`config.mk`:
```
export PLATFORM = ihp-sg13g2
export DESIGN_NAME = chord_scheduler_flat
export DESIGN_NICKNAME = d
export VERILOG_FILES = /design/src/rtl/chord_sched_pkg.sv /design/src/rtl/chord_scheduler_if.sv /design/src/rtl/chord_scheduler_voice_alloc.sv /design/src/rtl/chord_scheduler.sv /design/src/flat_wrapper.sv
export SDC_FILE = /design/constraint.sdc
export NUM_CORES = 1
export LEC_CHECK = 0
export ABC_CLOCK_PERIOD_IN_PS = 1100
export BUFFER_PORTS_ARGS = -buffer_cell sg13g2_buf_2
export CORE_MARGIN = 35
export CORE_UTILIZATION = 48
export DETAILED_ROUTE_END_ITERATION = 10
export HOLD_SLACK_MARGIN = 0.15
export PLACE_DENSITY = 0.77
export SYNTH_ARGS = -nofsm -noshare
export SYNTH_HDL_FRONTEND = slang
export SYNTH_SLANG_ARGS = --single-unit
export TNS_END_PERCENT = 10
```
`constraint.sdc`:
```
create_clock -name clk -period 1.1 [get_ports clk]
set_input_delay 0.11 -clock clk [delete_from_list [all_inputs] [get_ports clk]]
set_output_delay 0.11 -clock clk [all_outputs]
set_load 0.01 [all_outputs]
```
`src/rtl/chord_sched_pkg.sv`:
```
// Shared FSM state encoding and default widths for chord_scheduler.
// Optional build macro VOICE_STEAL_EN only affects voice_alloc and the top-level ready term.
package chord_sched_pkg;
  localparam int NUM_VOICES_DEF = 3;
  localparam int NOTE_W_DEF     = 6;
  localparam int DUR_W_DEF      = 6;

  localparam logic [1:0] ST_IDLE = 2'd0;
  localparam logic [1:0] ST_RUN  = 2'd1;
  localparam logic [1:0] ST_WAIT = 2'd2;
endpackage

```
`src/rtl/chord_scheduler_if.sv`:
```
// Song-item handshake, play/beat controls and per-voice note_player bus for chord_scheduler.
// slave = scheduler side, master = song_reader / note_player pool / control side.
interface chord_scheduler_if
  import chord_sched_pkg::*;
#(
  parameter int NUM_VOICES = NUM_VOICES_DEF,
  parameter int NOTE_W     = NOTE_W_DEF,
  parameter int DUR_W      = DUR_W_DEF
);
  logic                         play;
  logic                         beat;
  logic                         item_valid;
  logic                         item_advance;
  logic [NOTE_W-1:0]            item_note;
  logic [DUR_W-1:0]             item_dur;
  logic                         item_ready;
  logic [NUM_VOICES-1:0]        voice_done;
  logic [NUM_VOICES-1:0]        voice_load;
  logic [NUM_VOICES*NOTE_W-1:0] voice_note;
  logic [NUM_VOICES*DUR_W-1:0]  voice_dur;
  logic [NUM_VOICES-1:0]        voice_enable;
  logic                         song_idle;

  modport slave (
    input  play, beat, item_valid, item_advance, item_note, item_dur, voice_done,
    output item_ready, voice_load, voice_note, voice_dur, voice_enable, song_idle
  );

  modport master (
    output play, beat, item_valid, item_advance, item_note, item_dur, voice_done,
    input  item_ready, voice_load, voice_note, voice_dur, voice_enable, song_idle
  );
endinterface

```
`src/rtl/chord_scheduler_voice_alloc.sv`:
```
// voice_alloc: per-voice pending bits, free vector and lowest-index pick.
// With VOICE_STEAL_EN a round-robin steal_ptr supplies the index when no voice is free.
module voice_alloc #(
  parameter int NUM_VOICES = 3,
  parameter int IDX_W      = 2
) (
  input  logic                  clk,
  input  logic                  reset,
  input  logic [NUM_VOICES-1:0] i_voice_done,
  input  logic [NUM_VOICES-1:0] i_load,
`ifdef VOICE_STEAL_EN
  input  logic                  i_note_acc,
`endif
  output logic                  o_any_free,
  output logic                  o_all_free,
  output logic [IDX_W-1:0]      o_alloc_idx
);
  logic [NUM_VOICES-1:0] r_pending;
  logic [NUM_VOICES-1:0] w_free;
  logic [IDX_W-1:0]      w_low_idx;

  // pending bridges the cycles before note_player drops done after a load
  always_ff @(posedge clk) begin
    if (reset) begin
      r_pending <= '0;
    end else begin
      for (int i = 0; i < NUM_VOICES; i++) begin
        if (i_load[i])
          r_pending[i] <= 1'b1;
        else if (!i_voice_done[i])
          r_pending[i] <= 1'b0;
      end
    end
  end

  // a load still in its output register counts as taken
  assign w_free     = i_voice_done & ~r_pending & ~i_load;
  assign o_any_free = |w_free;
  assign o_all_free = &w_free;

  always_comb begin
    w_low_idx = '0;
    for (int i = NUM_VOICES - 1; i >= 0; i--) begin
      if (w_free[i]) w_low_idx = IDX_W'(i);
    end
  end

`ifdef VOICE_STEAL_EN
  logic [IDX_W-1:0] r_steal_ptr;

  always_ff @(posedge clk) begin
    if (reset) begin
      r_steal_ptr <= '0;
    end else if (i_note_acc && !o_any_free) begin
      r_steal_ptr <= (r_steal_ptr == IDX_W'(NUM_VOICES - 1)) ? '0 : r_steal_ptr + IDX_W'(1);
    end
  end

  assign o_alloc_idx = o_any_free ? w_low_idx : r_steal_ptr;
`else
  assign o_alloc_idx = w_low_idx;
`endif
endmodule

```
`src/rtl/chord_scheduler.sv`:
```
// chord_scheduler: NOTE items go to a free voice (voice_load one cycle after accept), ADVANCE items wait N beats.
// Stalls item_ready when every voice is busy unless built with VOICE_STEAL_EN.
module chord_scheduler
  import chord_sched_pkg::*;
#(
  parameter int NUM_VOICES = NUM_VOICES_DEF,
  parameter int NOTE_W     = NOTE_W_DEF,
  parameter int DUR_W      = DUR_W_DEF
) (
  input  logic             clk,
  input  logic             reset,
  chord_scheduler_if.slave bus
);
  localparam int IDX_W = (NUM_VOICES > 1) ? $clog2(NUM_VOICES) : 1;

  logic [1:0]            r_state;
  logic [DUR_W-1:0]      r_cnt;
  logic [NUM_VOICES-1:0] r_load;
  logic [NOTE_W-1:0]     r_note [NUM_VOICES];
  logic [DUR_W-1:0]      r_dur  [NUM_VOICES];

  logic                  w_any_free;
  logic                  w_all_free;
  logic [IDX_W-1:0]      w_alloc_idx;
  logic                  w_ready;
  logic                  w_accept;
  logic                  w_note_acc;

  voice_alloc #(
    .NUM_VOICES (NUM_VOICES),
    .IDX_W      (IDX_W)
  ) u_voice_alloc (
    .clk          (clk),
    .reset        (reset),
    .i_voice_done (bus.voice_done),
    .i_load       (r_load),
`ifdef VOICE_STEAL_EN
    .i_note_acc   (w_note_acc),
`endif
    .o_any_free   (w_any_free),
    .o_all_free   (w_all_free),
    .o_alloc_idx  (w_alloc_idx)
  );

`ifdef VOICE_STEAL_EN
  assign w_ready = (r_state == ST_RUN) && bus.play;
`else
  assign w_ready = (r_state == ST_RUN) && bus.play && (bus.item_advance || w_any_free);
`endif
  assign w_accept   = bus.item_valid && w_ready;
  assign w_note_acc = w_accept && !bus.item_advance;

  always_ff @(posedge clk) begin
    if (reset) begin
      r_state <= ST_IDLE;
      r_cnt   <= '0;
      r_load  <= '0;
      for (int i = 0; i < NUM_VOICES; i++) begin
        r_note[i] <= '0;
        r_dur[i]  <= '0;
      end
    end else begin
      r_load <= '0;
      case (r_state)
        ST_IDLE: begin
          if (bus.play) r_state <= ST_RUN;
        end
        ST_RUN: begin
          if (w_accept && bus.item_advance && (bus.item_dur != '0)) begin
            r_cnt   <= bus.item_dur;
            r_state <= ST_WAIT;
          end
          if (w_note_acc) begin
            for (int i = 0; i < NUM_VOICES; i++) begin
              if (w_alloc_idx == IDX_W'(i)) begin
                r_load[i] <= 1'b1;
                r_note[i] <= bus.item_note;
                r_dur[i]  <= bus.item_dur;
              end
            end
          end
        end
        ST_WAIT: begin
          // the final beat returns to RUN; the next item is taken the cycle after
          if (bus.beat && bus.play) begin
            r_cnt <= r_cnt - DUR_W'(1);
            if (r_cnt == DUR_W'(1)) r_state <= ST_RUN;
          end
        end
        default: r_state <= ST_IDLE;
      endcase
    end
  end

  for (genvar g = 0; g < NUM_VOICES; g++) begin : g_pack
    assign bus.voice_note[g*NOTE_W +: NOTE_W] = r_note[g];
    assign bus.voice_dur[g*DUR_W +: DUR_W]    = r_dur[g];
  end

  assign bus.item_ready   = w_ready;
  assign bus.voice_load   = r_load;
  assign bus.voice_enable = {NUM_VOICES{bus.play}};
  assign bus.song_idle    = (r_state == ST_RUN) && w_all_free && !bus.item_valid;
endmodule
```
`src/flat_wrapper.sv`:
```
// flat-port wrapper written by rule: the top's interface ports become plain ports
module chord_scheduler_flat import chord_sched_pkg::*;
#(
  parameter int NUM_VOICES = NUM_VOICES_DEF,
  parameter int NOTE_W     = NOTE_W_DEF,
  parameter int DUR_W      = DUR_W_DEF
)
  (clk, reset, bus_play, bus_beat, bus_item_valid, bus_item_advance, bus_item_note, bus_item_dur, bus_voice_done, bus_item_ready, bus_voice_load, bus_voice_note, bus_voice_dur, bus_voice_enable, bus_song_idle);
  chord_scheduler_if #(.NUM_VOICES(NUM_VOICES), .NOTE_W(NOTE_W), .DUR_W(DUR_W)) bus_i ();
  input  logic clk;
  input  logic reset;
  input wire logic [$bits(bus_i.play)-1:0] bus_play;
  input wire logic [$bits(bus_i.beat)-1:0] bus_beat;
  input wire logic [$bits(bus_i.item_valid)-1:0] bus_item_valid;
  input wire logic [$bits(bus_i.item_advance)-1:0] bus_item_advance;
  input wire logic [$bits(bus_i.item_note)-1:0] bus_item_note;
  input wire logic [$bits(bus_i.item_dur)-1:0] bus_item_dur;
  input wire logic [$bits(bus_i.voice_done)-1:0] bus_voice_done;
  output wire logic [$bits(bus_i.item_ready)-1:0] bus_item_ready;
  output wire logic [$bits(bus_i.voice_load)-1:0] bus_voice_load;
  output wire logic [$bits(bus_i.voice_note)-1:0] bus_voice_note;
  output wire logic [$bits(bus_i.voice_dur)-1:0] bus_voice_dur;
  output wire logic [$bits(bus_i.voice_enable)-1:0] bus_voice_enable;
  output wire logic [$bits(bus_i.song_idle)-1:0] bus_song_idle;
  assign bus_i.play = bus_play;
  assign bus_i.beat = bus_beat;
  assign bus_i.item_valid = bus_item_valid;
  assign bus_i.item_advance = bus_item_advance;
  assign bus_i.item_note = bus_item_note;
  assign bus_i.item_dur = bus_item_dur;
  assign bus_i.voice_done = bus_voice_done;
  assign bus_item_ready = bus_i.item_ready;
  assign bus_voice_load = bus_i.voice_load;
  assign bus_voice_note = bus_i.voice_note;
  assign bus_voice_dur = bus_i.voice_dur;
  assign bus_voice_enable = bus_i.voice_enable;
  assign bus_song_idle = bus_i.song_idle;
  chord_scheduler #(.NUM_VOICES(NUM_VOICES), .NOTE_W(NOTE_W), .DUR_W(DUR_W)) u_core (.clk(clk), .reset(reset), .bus(bus_i));
endmodule
```
==> results of run 1 <==
## state kept, by name, summed over array words and instances (netlist names)
signal and cells:
u_core.bus.voice_load 3, u_core.r_cnt 6, u_core.r_dur 18, u_core.r_note 18
u_core.r_state 2, u_core.u_voice_alloc.r_pending 3
## per-layer routing
metal / share of wire (%) / global-route usage [%]
Metal2: 59 / 14.0
Metal3: 38 / 7.05
Metal4: 2.5 / 0
Metal5: 0 / 0
## kinds of logic (layout without fill, tap and decap cells)
| kind of cell | count (synthesis) | after routing | synth area share (%) |
|---|---|---|---|
| flip-flops | 50 | 50 | 57.3 |
| buffers and inverters | 58 | 171 | 9.25 |
| AND/OR/NAND/NOR | 90 | 90 | 18.7 |
| other | 1 | 50 | 0.170 |
| AO/OA/AOI/OAI | 66 | 66 | 14.6 |
## where the power goes
part | switching (mW) | internal [mW]
Combinational | 0.161 | 0.135
Clock | 0.408 | 0.329
Sequential | 0.0111 | 2.49
Total | 0.580 | 2.95
## what timing repair did
item,in CTS,in global routing
setup buffers,5,2
resized for setup,2,14
pin swaps,3,14
cloned,0,0
hold buffers,13,0
hold endpoints to repair,28,0
endpoints found under the setup margin,15,39
## per-stage QoR
| stage | setup WS (ns) | area [um^2] | utilization, % | hold slack [ns] | setup TNS [ns] |
|---|---|---|---|---|---|
| after CTS | 0.00116 | 5700 | 66.8 | 0.159 | 0 |
| after floorplan | 0.00179 | 4630 | - | 0.206 | 0 |
| after detailed placement | -0.0127 | 5270 | 61.8 | 0.279 | -0.0462 |
| after global routing | -0.0999 | 5770 | 67.6 | 0.167 | -1.56 |
| after global placement | 0.0351 | 5270 | 61.8 | 0.272 | 0 |
| final | -0.0259 | 5770 | 67.6 | 0.164 | -0.147 |
## Yosys cell counts, drive strengths merged
library cell / number / area [um^2]
a21o: 5 / 63.5
a21oi: 12 / 109
a221oi: 1 / 14.5
and2: 4 / 36.3
and3: 1 / 12.7
and4: 3 / 43.5
buf: 15 / 161
dfrbpq: 50 / 2450
inv: 43 / 234
nand2: 35 / 254
nand2b: 2 / 18.1
nand3: 13 / 118
nand3b: 2 / 25.4
nand4: 1 / 10.9
nor2: 14 / 102
nor2b: 3 / 34.5
nor3: 6 / 68.9
nor4: 5 / 65.3
o21ai: 48 / 435
or2: 1 / 10.9
tiehi: 1 / 7.26
## tightest hold or removal path, delay by kind of cell
family                 cells  cell delay, ns
buffers and inverters      1            0.08
AO/OA/AOI/OAI              2            0.17
## final cells by class
cell class                 instances  area, um^2  area share (%)
clock inverter                     6        32.7           0.566
sequential                        50        2450            42.6
clock buffer                      10         138            2.39
tie                               50         363            6.29
timing repair buffer             112        1110            19.2
inverter                          43         234            4.06
multi-input combinational        156        1440            24.9
## worst paths after layout
check,startpoint,endpoint,depth (start not counted)
min reg2reg,u_core.r_dur[0][0],u_core.r_dur[0][0],2
min,bus_play,u_core.r_state[0],3
max reg2reg,u_core.r_state[0],u_core.r_note[0][7],7
max,u_core.r_state[0],u_core.r_note[0][7],7
## placed cells by master, fill, tap and decap left out, types with 2 or more instances in the layout
cell,n
a21o_1,4
dfrbpq_2,3
nor2_1,14
nand3_1,13
nand2_2,3
buf_2,73
dfrbpq_1,47
and2_1,4
nand3b_1,2
nand2b_1,2
o21ai_1,48
nor2b_2,2
a21oi_1,12
nor4_1,4
and4_1,3
nor3_2,2
buf_4,13
nand2_1,32
dlygate4sd3_1,13
inv_1,49
nor3_1,4
tiehi,50
buf_1,22
==> impl_metrics.ini, run 1 <==
[outcome]
status = finished, violations left
violations = setup timing

[floorplan]
die_area_um2 = 27000
tap_cells = 0
start_util_pct = 50.1
die_w_um = 164
num_rows = 24
core-area_um2 = 8530
ioPinCount = 65
die_height_um = 164

[routing]
drt_wl_total_um = 10200
routed_via_density = 5.09
drtIter0Drc = 103
wl_per_cell_um = 23.9
drc_errors = 0
dr_wl_metal3_um = 3890
wl_metal4_um = 257
num_vias = 2173
wl_metal2_um = 6050
antenna_left = 0
firstDrtPassIters = 4

[logic_synthesis]
syn_area_um2 = 4270
syn-instance-count = 265
synth-warning-count = 1
synthDistinctLibCells = 26
syn_area_per_cell_um2 = 16.1
ys_ff_latch = 50
seq_area_frac_synth_pct = 57.3

[critical_path]
cp_cell_sequence = nor2b_2 > nand4_1 > buf_2 > nor4_2 > buf_4 > nand2_1 > o21ai_1
r2r_slack_ns = -0.03
required_ns = 1.19
path_delay_family = simple AND/OR/NAND/NOR gates
cpPeakStageDelay_ns = 0.19
crit_type = reg -> reg
crit_buf_inv = 2
crit_path_top_delay_cell = dfrbpq_2
start_kind = flip-flop
arrival_ns = 1.22
critical_path.endpoint_type = flip-flop
critPathMaxFanout = 8

[final_layout]
layout-drive-gt1-share_pct = 23.4
syn2layout_area_growth_pct = 34.9
nFillCells = 422
instances_no_fill = 427
n_antenna_cell = 0
final_nets = 443

[placement]
hpwl_um = 8180
dp.cells = 391
gp_congestion = 0.516
portBuffers = 64

[clock_network]
clkTransAtPathRegs_ns = 0.05
numCtsBuffers = 9
clock-sinks = 50
clk_latency_ns = 0.23
cts_tree = built
cts-root-buf = buf_4
cts_max_path_buffers = 2
htree_levels = 3

[global_route]
grt_max_degree = 9
grt_overflow_total = 0
antenna_found_initial = 0
grt_pass1_vias = 2236
grt_pass1_wl_um = 14900
grt_use_total_pct = 5.07

[job]
cap_violations = 0

[timing]
worst_slack_ns = -0.0259
fin_skew_ns = 0.00828
tightest_slew_ns = 0.211
rsz0062_at_grt = true
maxSlewHeadroom_pct = 91.6
setup_violations = 12
max_freq_mhz = 888
slew_viol_final = 0
drv_fanout = 0
hold_viol = 0
fin_crit_ns = 1.13
period_share_pct = 102

[power]
p_per_area_nw_per_um2 = 613
ir_drop_mv = 10.7
p_leak_nw = 205
power.total_mw = 3.53

[worst_hold_path]
hold_class = in -> reg
(Power assumes the default switching activity.)
==> run 2: changes to the inputs <==
ABC_AREA = 1   (was not set)
==> run 2 against run 1 <==
Effect of this change: the run still ends with setup timing unresolved; combinational power rose by 31%; count of clock-buffer cells in the layout fell by 1; register-to-register slack got worse by 0.10 ns; non-clock buffer count rose by 43; cell count rose by 16%; maximum frequency fell by 8.2%; total power rose by 2.5%; clock skew fell by 0.0033 ns; sequential share of layout area fell by 4.4 points; sequential cell count did not move; die area rose by 1.8%; first-iteration DRC count rose by 41%; critical path type unchanged; largest cell class unchanged.
==> impl_metrics.ini, run 2 <==
[logic_synthesis]
yosysTopAreaCellShare_pct = 55.5
synthDistinctLibCells = 23
seq_area_frac_synth_pct = 55.5
syn_area_um2 = 4410
synth-warning-count = 1
ys.flop_type = dfrbpq_1
yosysMostFrequentCell = nand2_1
ys_ff_latch = 50
synth_common_cells = nand2_1, dfrbpq_1, nand3_1, inv_1, nor2_1
synthTopCellsByArea = dfrbpq_1, nand2_1, nand3_1
syn_area_per_cell_um2 = 15.1
synth_top_area_cell = dfrbpq_1
syn-instance-count = 292

[critical_path]
critPathMaxFanout = 8
required_ns = 1.22
arrival_ns = 1.35
crit_type = reg -> reg
timing.rr.start = u_core.r_state[0]
cp-startpoint = u_core.r_state[0]
critical_path.endpoint_type = flip-flop
start_kind = flip-flop

[global_route]
grt_pass1_vias = 2432
grt_overflow_total = 0
antenna_found_initial = 0
grt_max_degree = 9
grt_use_total_pct = 5.43
grt_pass1_wl_um = 16700

[timing]
fin_skew_ns = 0.00495
period_share_pct = 112
tightest_slew_ns = 0.164
fin_crit_ns = 1.23
hold_viol = 0
max_freq_mhz = 815
drv_fanout = 0
slew_viol_final = 0
setup_violations = 45
worst_slack_ns = -0.127
maxSlewHeadroom_pct = 93.5
rsz0062_at_grt = true
whs_ns = 0.167

[placement]
gp_congestion = 0.546
post-place-ws_ns = -0.121
dp.cells = 444
portBuffers = 64
hpwl_um = 8820

[routing]
routed_via_density = 4.97
drtIter0Drc = 145
wl_per_cell_um = 23.3
antenna_left = 0
num_vias = 2464
drt_wl_total_um = 11600
firstDrtPassIters = 4
drc_errors = 0

[floorplan]
die_w_um = 166
core-area_um2 = 8670
tap_cells = 0
num_rows = 24
start_util_pct = 50.9
die_area_um2 = 27500
die_height_um = 166
ioPinCount = 65

[power]
clockPowerShare_pct = 19.8
power_switching_mw = 0.633
intPower_mw = 2.99
p_leak_nw = 177
ir_drop_mv = 6.43
share_comb_of_total_power_pct = 10.7
seq_power_share_pct = 69.5
p_sw_share_pct = 17.5
p_per_area_nw_per_um2 = 562

[outcome]
violations = setup timing
status = finished, violations left

[final_layout]
syn2layout_area_growth_pct = 46.1
layout_commonest_cell = buf_2
mostFrequentLayoutCells = buf_2, nand2_1, buf_1
final_nets = 513
nFillCells = 423
top_regs = u_core.r_dur: 18 flops, u_core.r_note: 18 flops, u_core.r_cnt: 6 flops
instances_no_fill = 496
n_antenna_cell = 0
layout-drive-gt1-share_pct = 29.4

[clock_network]
htree_levels = 3
cts_max_path_buffers = 2
clkTransAtPathRegs_ns = 0.05
cts_tree = built
clk_latency_ns = 0.23
cts-root-buf = buf_4
numCtsBuffers = 9
clock-sinks = 50

[job]
cap_violations = 0

[worst_hold_path]
min_from = reset
hold_class = in -> reg
run 2: cell types whose count changed after synthesis, sizes merged, moves of 2 or more:
cell   before  now
nor4        5    0
o21ai      48   13
nand3      13   37
a21oi      12    9
nor2b       3    7
nor2       14   30
xnor2       0    2
a21o        5    1
nand2      35   91
and4        3    0
inv        43   30
and2        4    0
nor3        6    2
run 2: layout make-up:
| cell class | count | area, um^2 | share of cell area (%) |
|---|---|---|---|
| Clock buffer | 9 | 131 | 2.03 |
| Clock inverter | 6 | 32.7 | 0.507 |
| Inverter | 30 | 172 | 2.68 |
| Multi-Input combinational cell | 196 | 1760 | 27.4 |
| Sequential cell | 50 | 2460 | 38.2 |
| Tie cell | 50 | 363 | 5.63 |
| Timing Repair Buffer | 155 | 1520 | 23.6 |
run 2: critical path, cell delays in order, from the launching register on:
cell	delay [ns]
dfrbpq_2	0.20
inv_2	0.04
nor2_2	0.06
inv_2	0.04
nor2b_2	0.04
nor2b_2	0.12
nand3_1	0.12
nand2_2	0.06
nand3_1	0.13
buf_4	0.14
buf_1	0.08
nor2b_1	0.06
nor2_1	0.03
run 2: worst paths after layout:
kind | to | slack, ns | cells after the start
setup / recovery | u_core.r_cnt[5] | -0.13 | 12
hold / removal | u_core.r_dur[0][8] | 0.17 | 4
setup reg to reg | u_core.r_cnt[5] | -0.13 | 12
hold reg to reg | u_core.r_note[0][7] | 0.29 | 2
run 2: layer usage:
layer | vias up | wire (um) | GRT usage (%)
Metal5 | - | 0 | 0
Metal4 | 0 | 629 | 0.0627
Metal3 | 82 | 4850 | 8.37
Metal2 | 1069 | 6080 | 13.9
Metal1 | 1313 | - | -
run 2: what timing repair did:
| item | 4_1_cts | 5_1_grt |
|---|---|---|
| pin swaps | 6 | 17 |
| endpoints found under the setup margin | 44 | 48 |
| hold buffers | 17 | 0 |
| gates resized for setup | 26 | 19 |
| setup buffers | 16 | 5 |
| endpoints found under the hold margin | 31 | 0 |
run 2: logic make-up (layout without fill, tap and decap cells):
kind of cell / after synthesis / in the layout / share of synthesized area (%)
and+or+nand+nor: 171 / 171 / 31.7
DFF: 50 / 50 / 55.5
buffers and inverters: 45 / 200 / 7.16
AOI/OAI and AO/OA: 23 / 23 / 4.81
xor gates and xnor gates: 2 / 2 / 0.658
other: 1 / 50 / 0.165
run 2: metrics by stage:
stage                     power [mW]  utilization [%]  TNS [ns]  area (um^2)
after global routing            3.75             74.4     -6.37         6440
after global placement          2.84             65.5     -1.90         5680
after detailed placement        2.85             65.5     -3.46         5680
after floorplan                 2.72                -     -1.27         4770
after CTS                       3.61             73.3     -1.51         6350
final                           3.62             74.4     -2.68         6440
run 2: power by group through the flow:
stage / Combinational (mW) / Sequential [mW] / Clock [mW]
3_3_place_gp: 0.288 / 2.55 / 0
5_1_grt: 0.425 / 2.52 / 0.807
6_report: 0.387 / 2.52 / 0.717
4_1_cts: 0.355 / 2.51 / 0.740
2_1_floorplan: 0.176 / 2.55 / 0
3_5_place_dp: 0.295 / 2.55 / 0
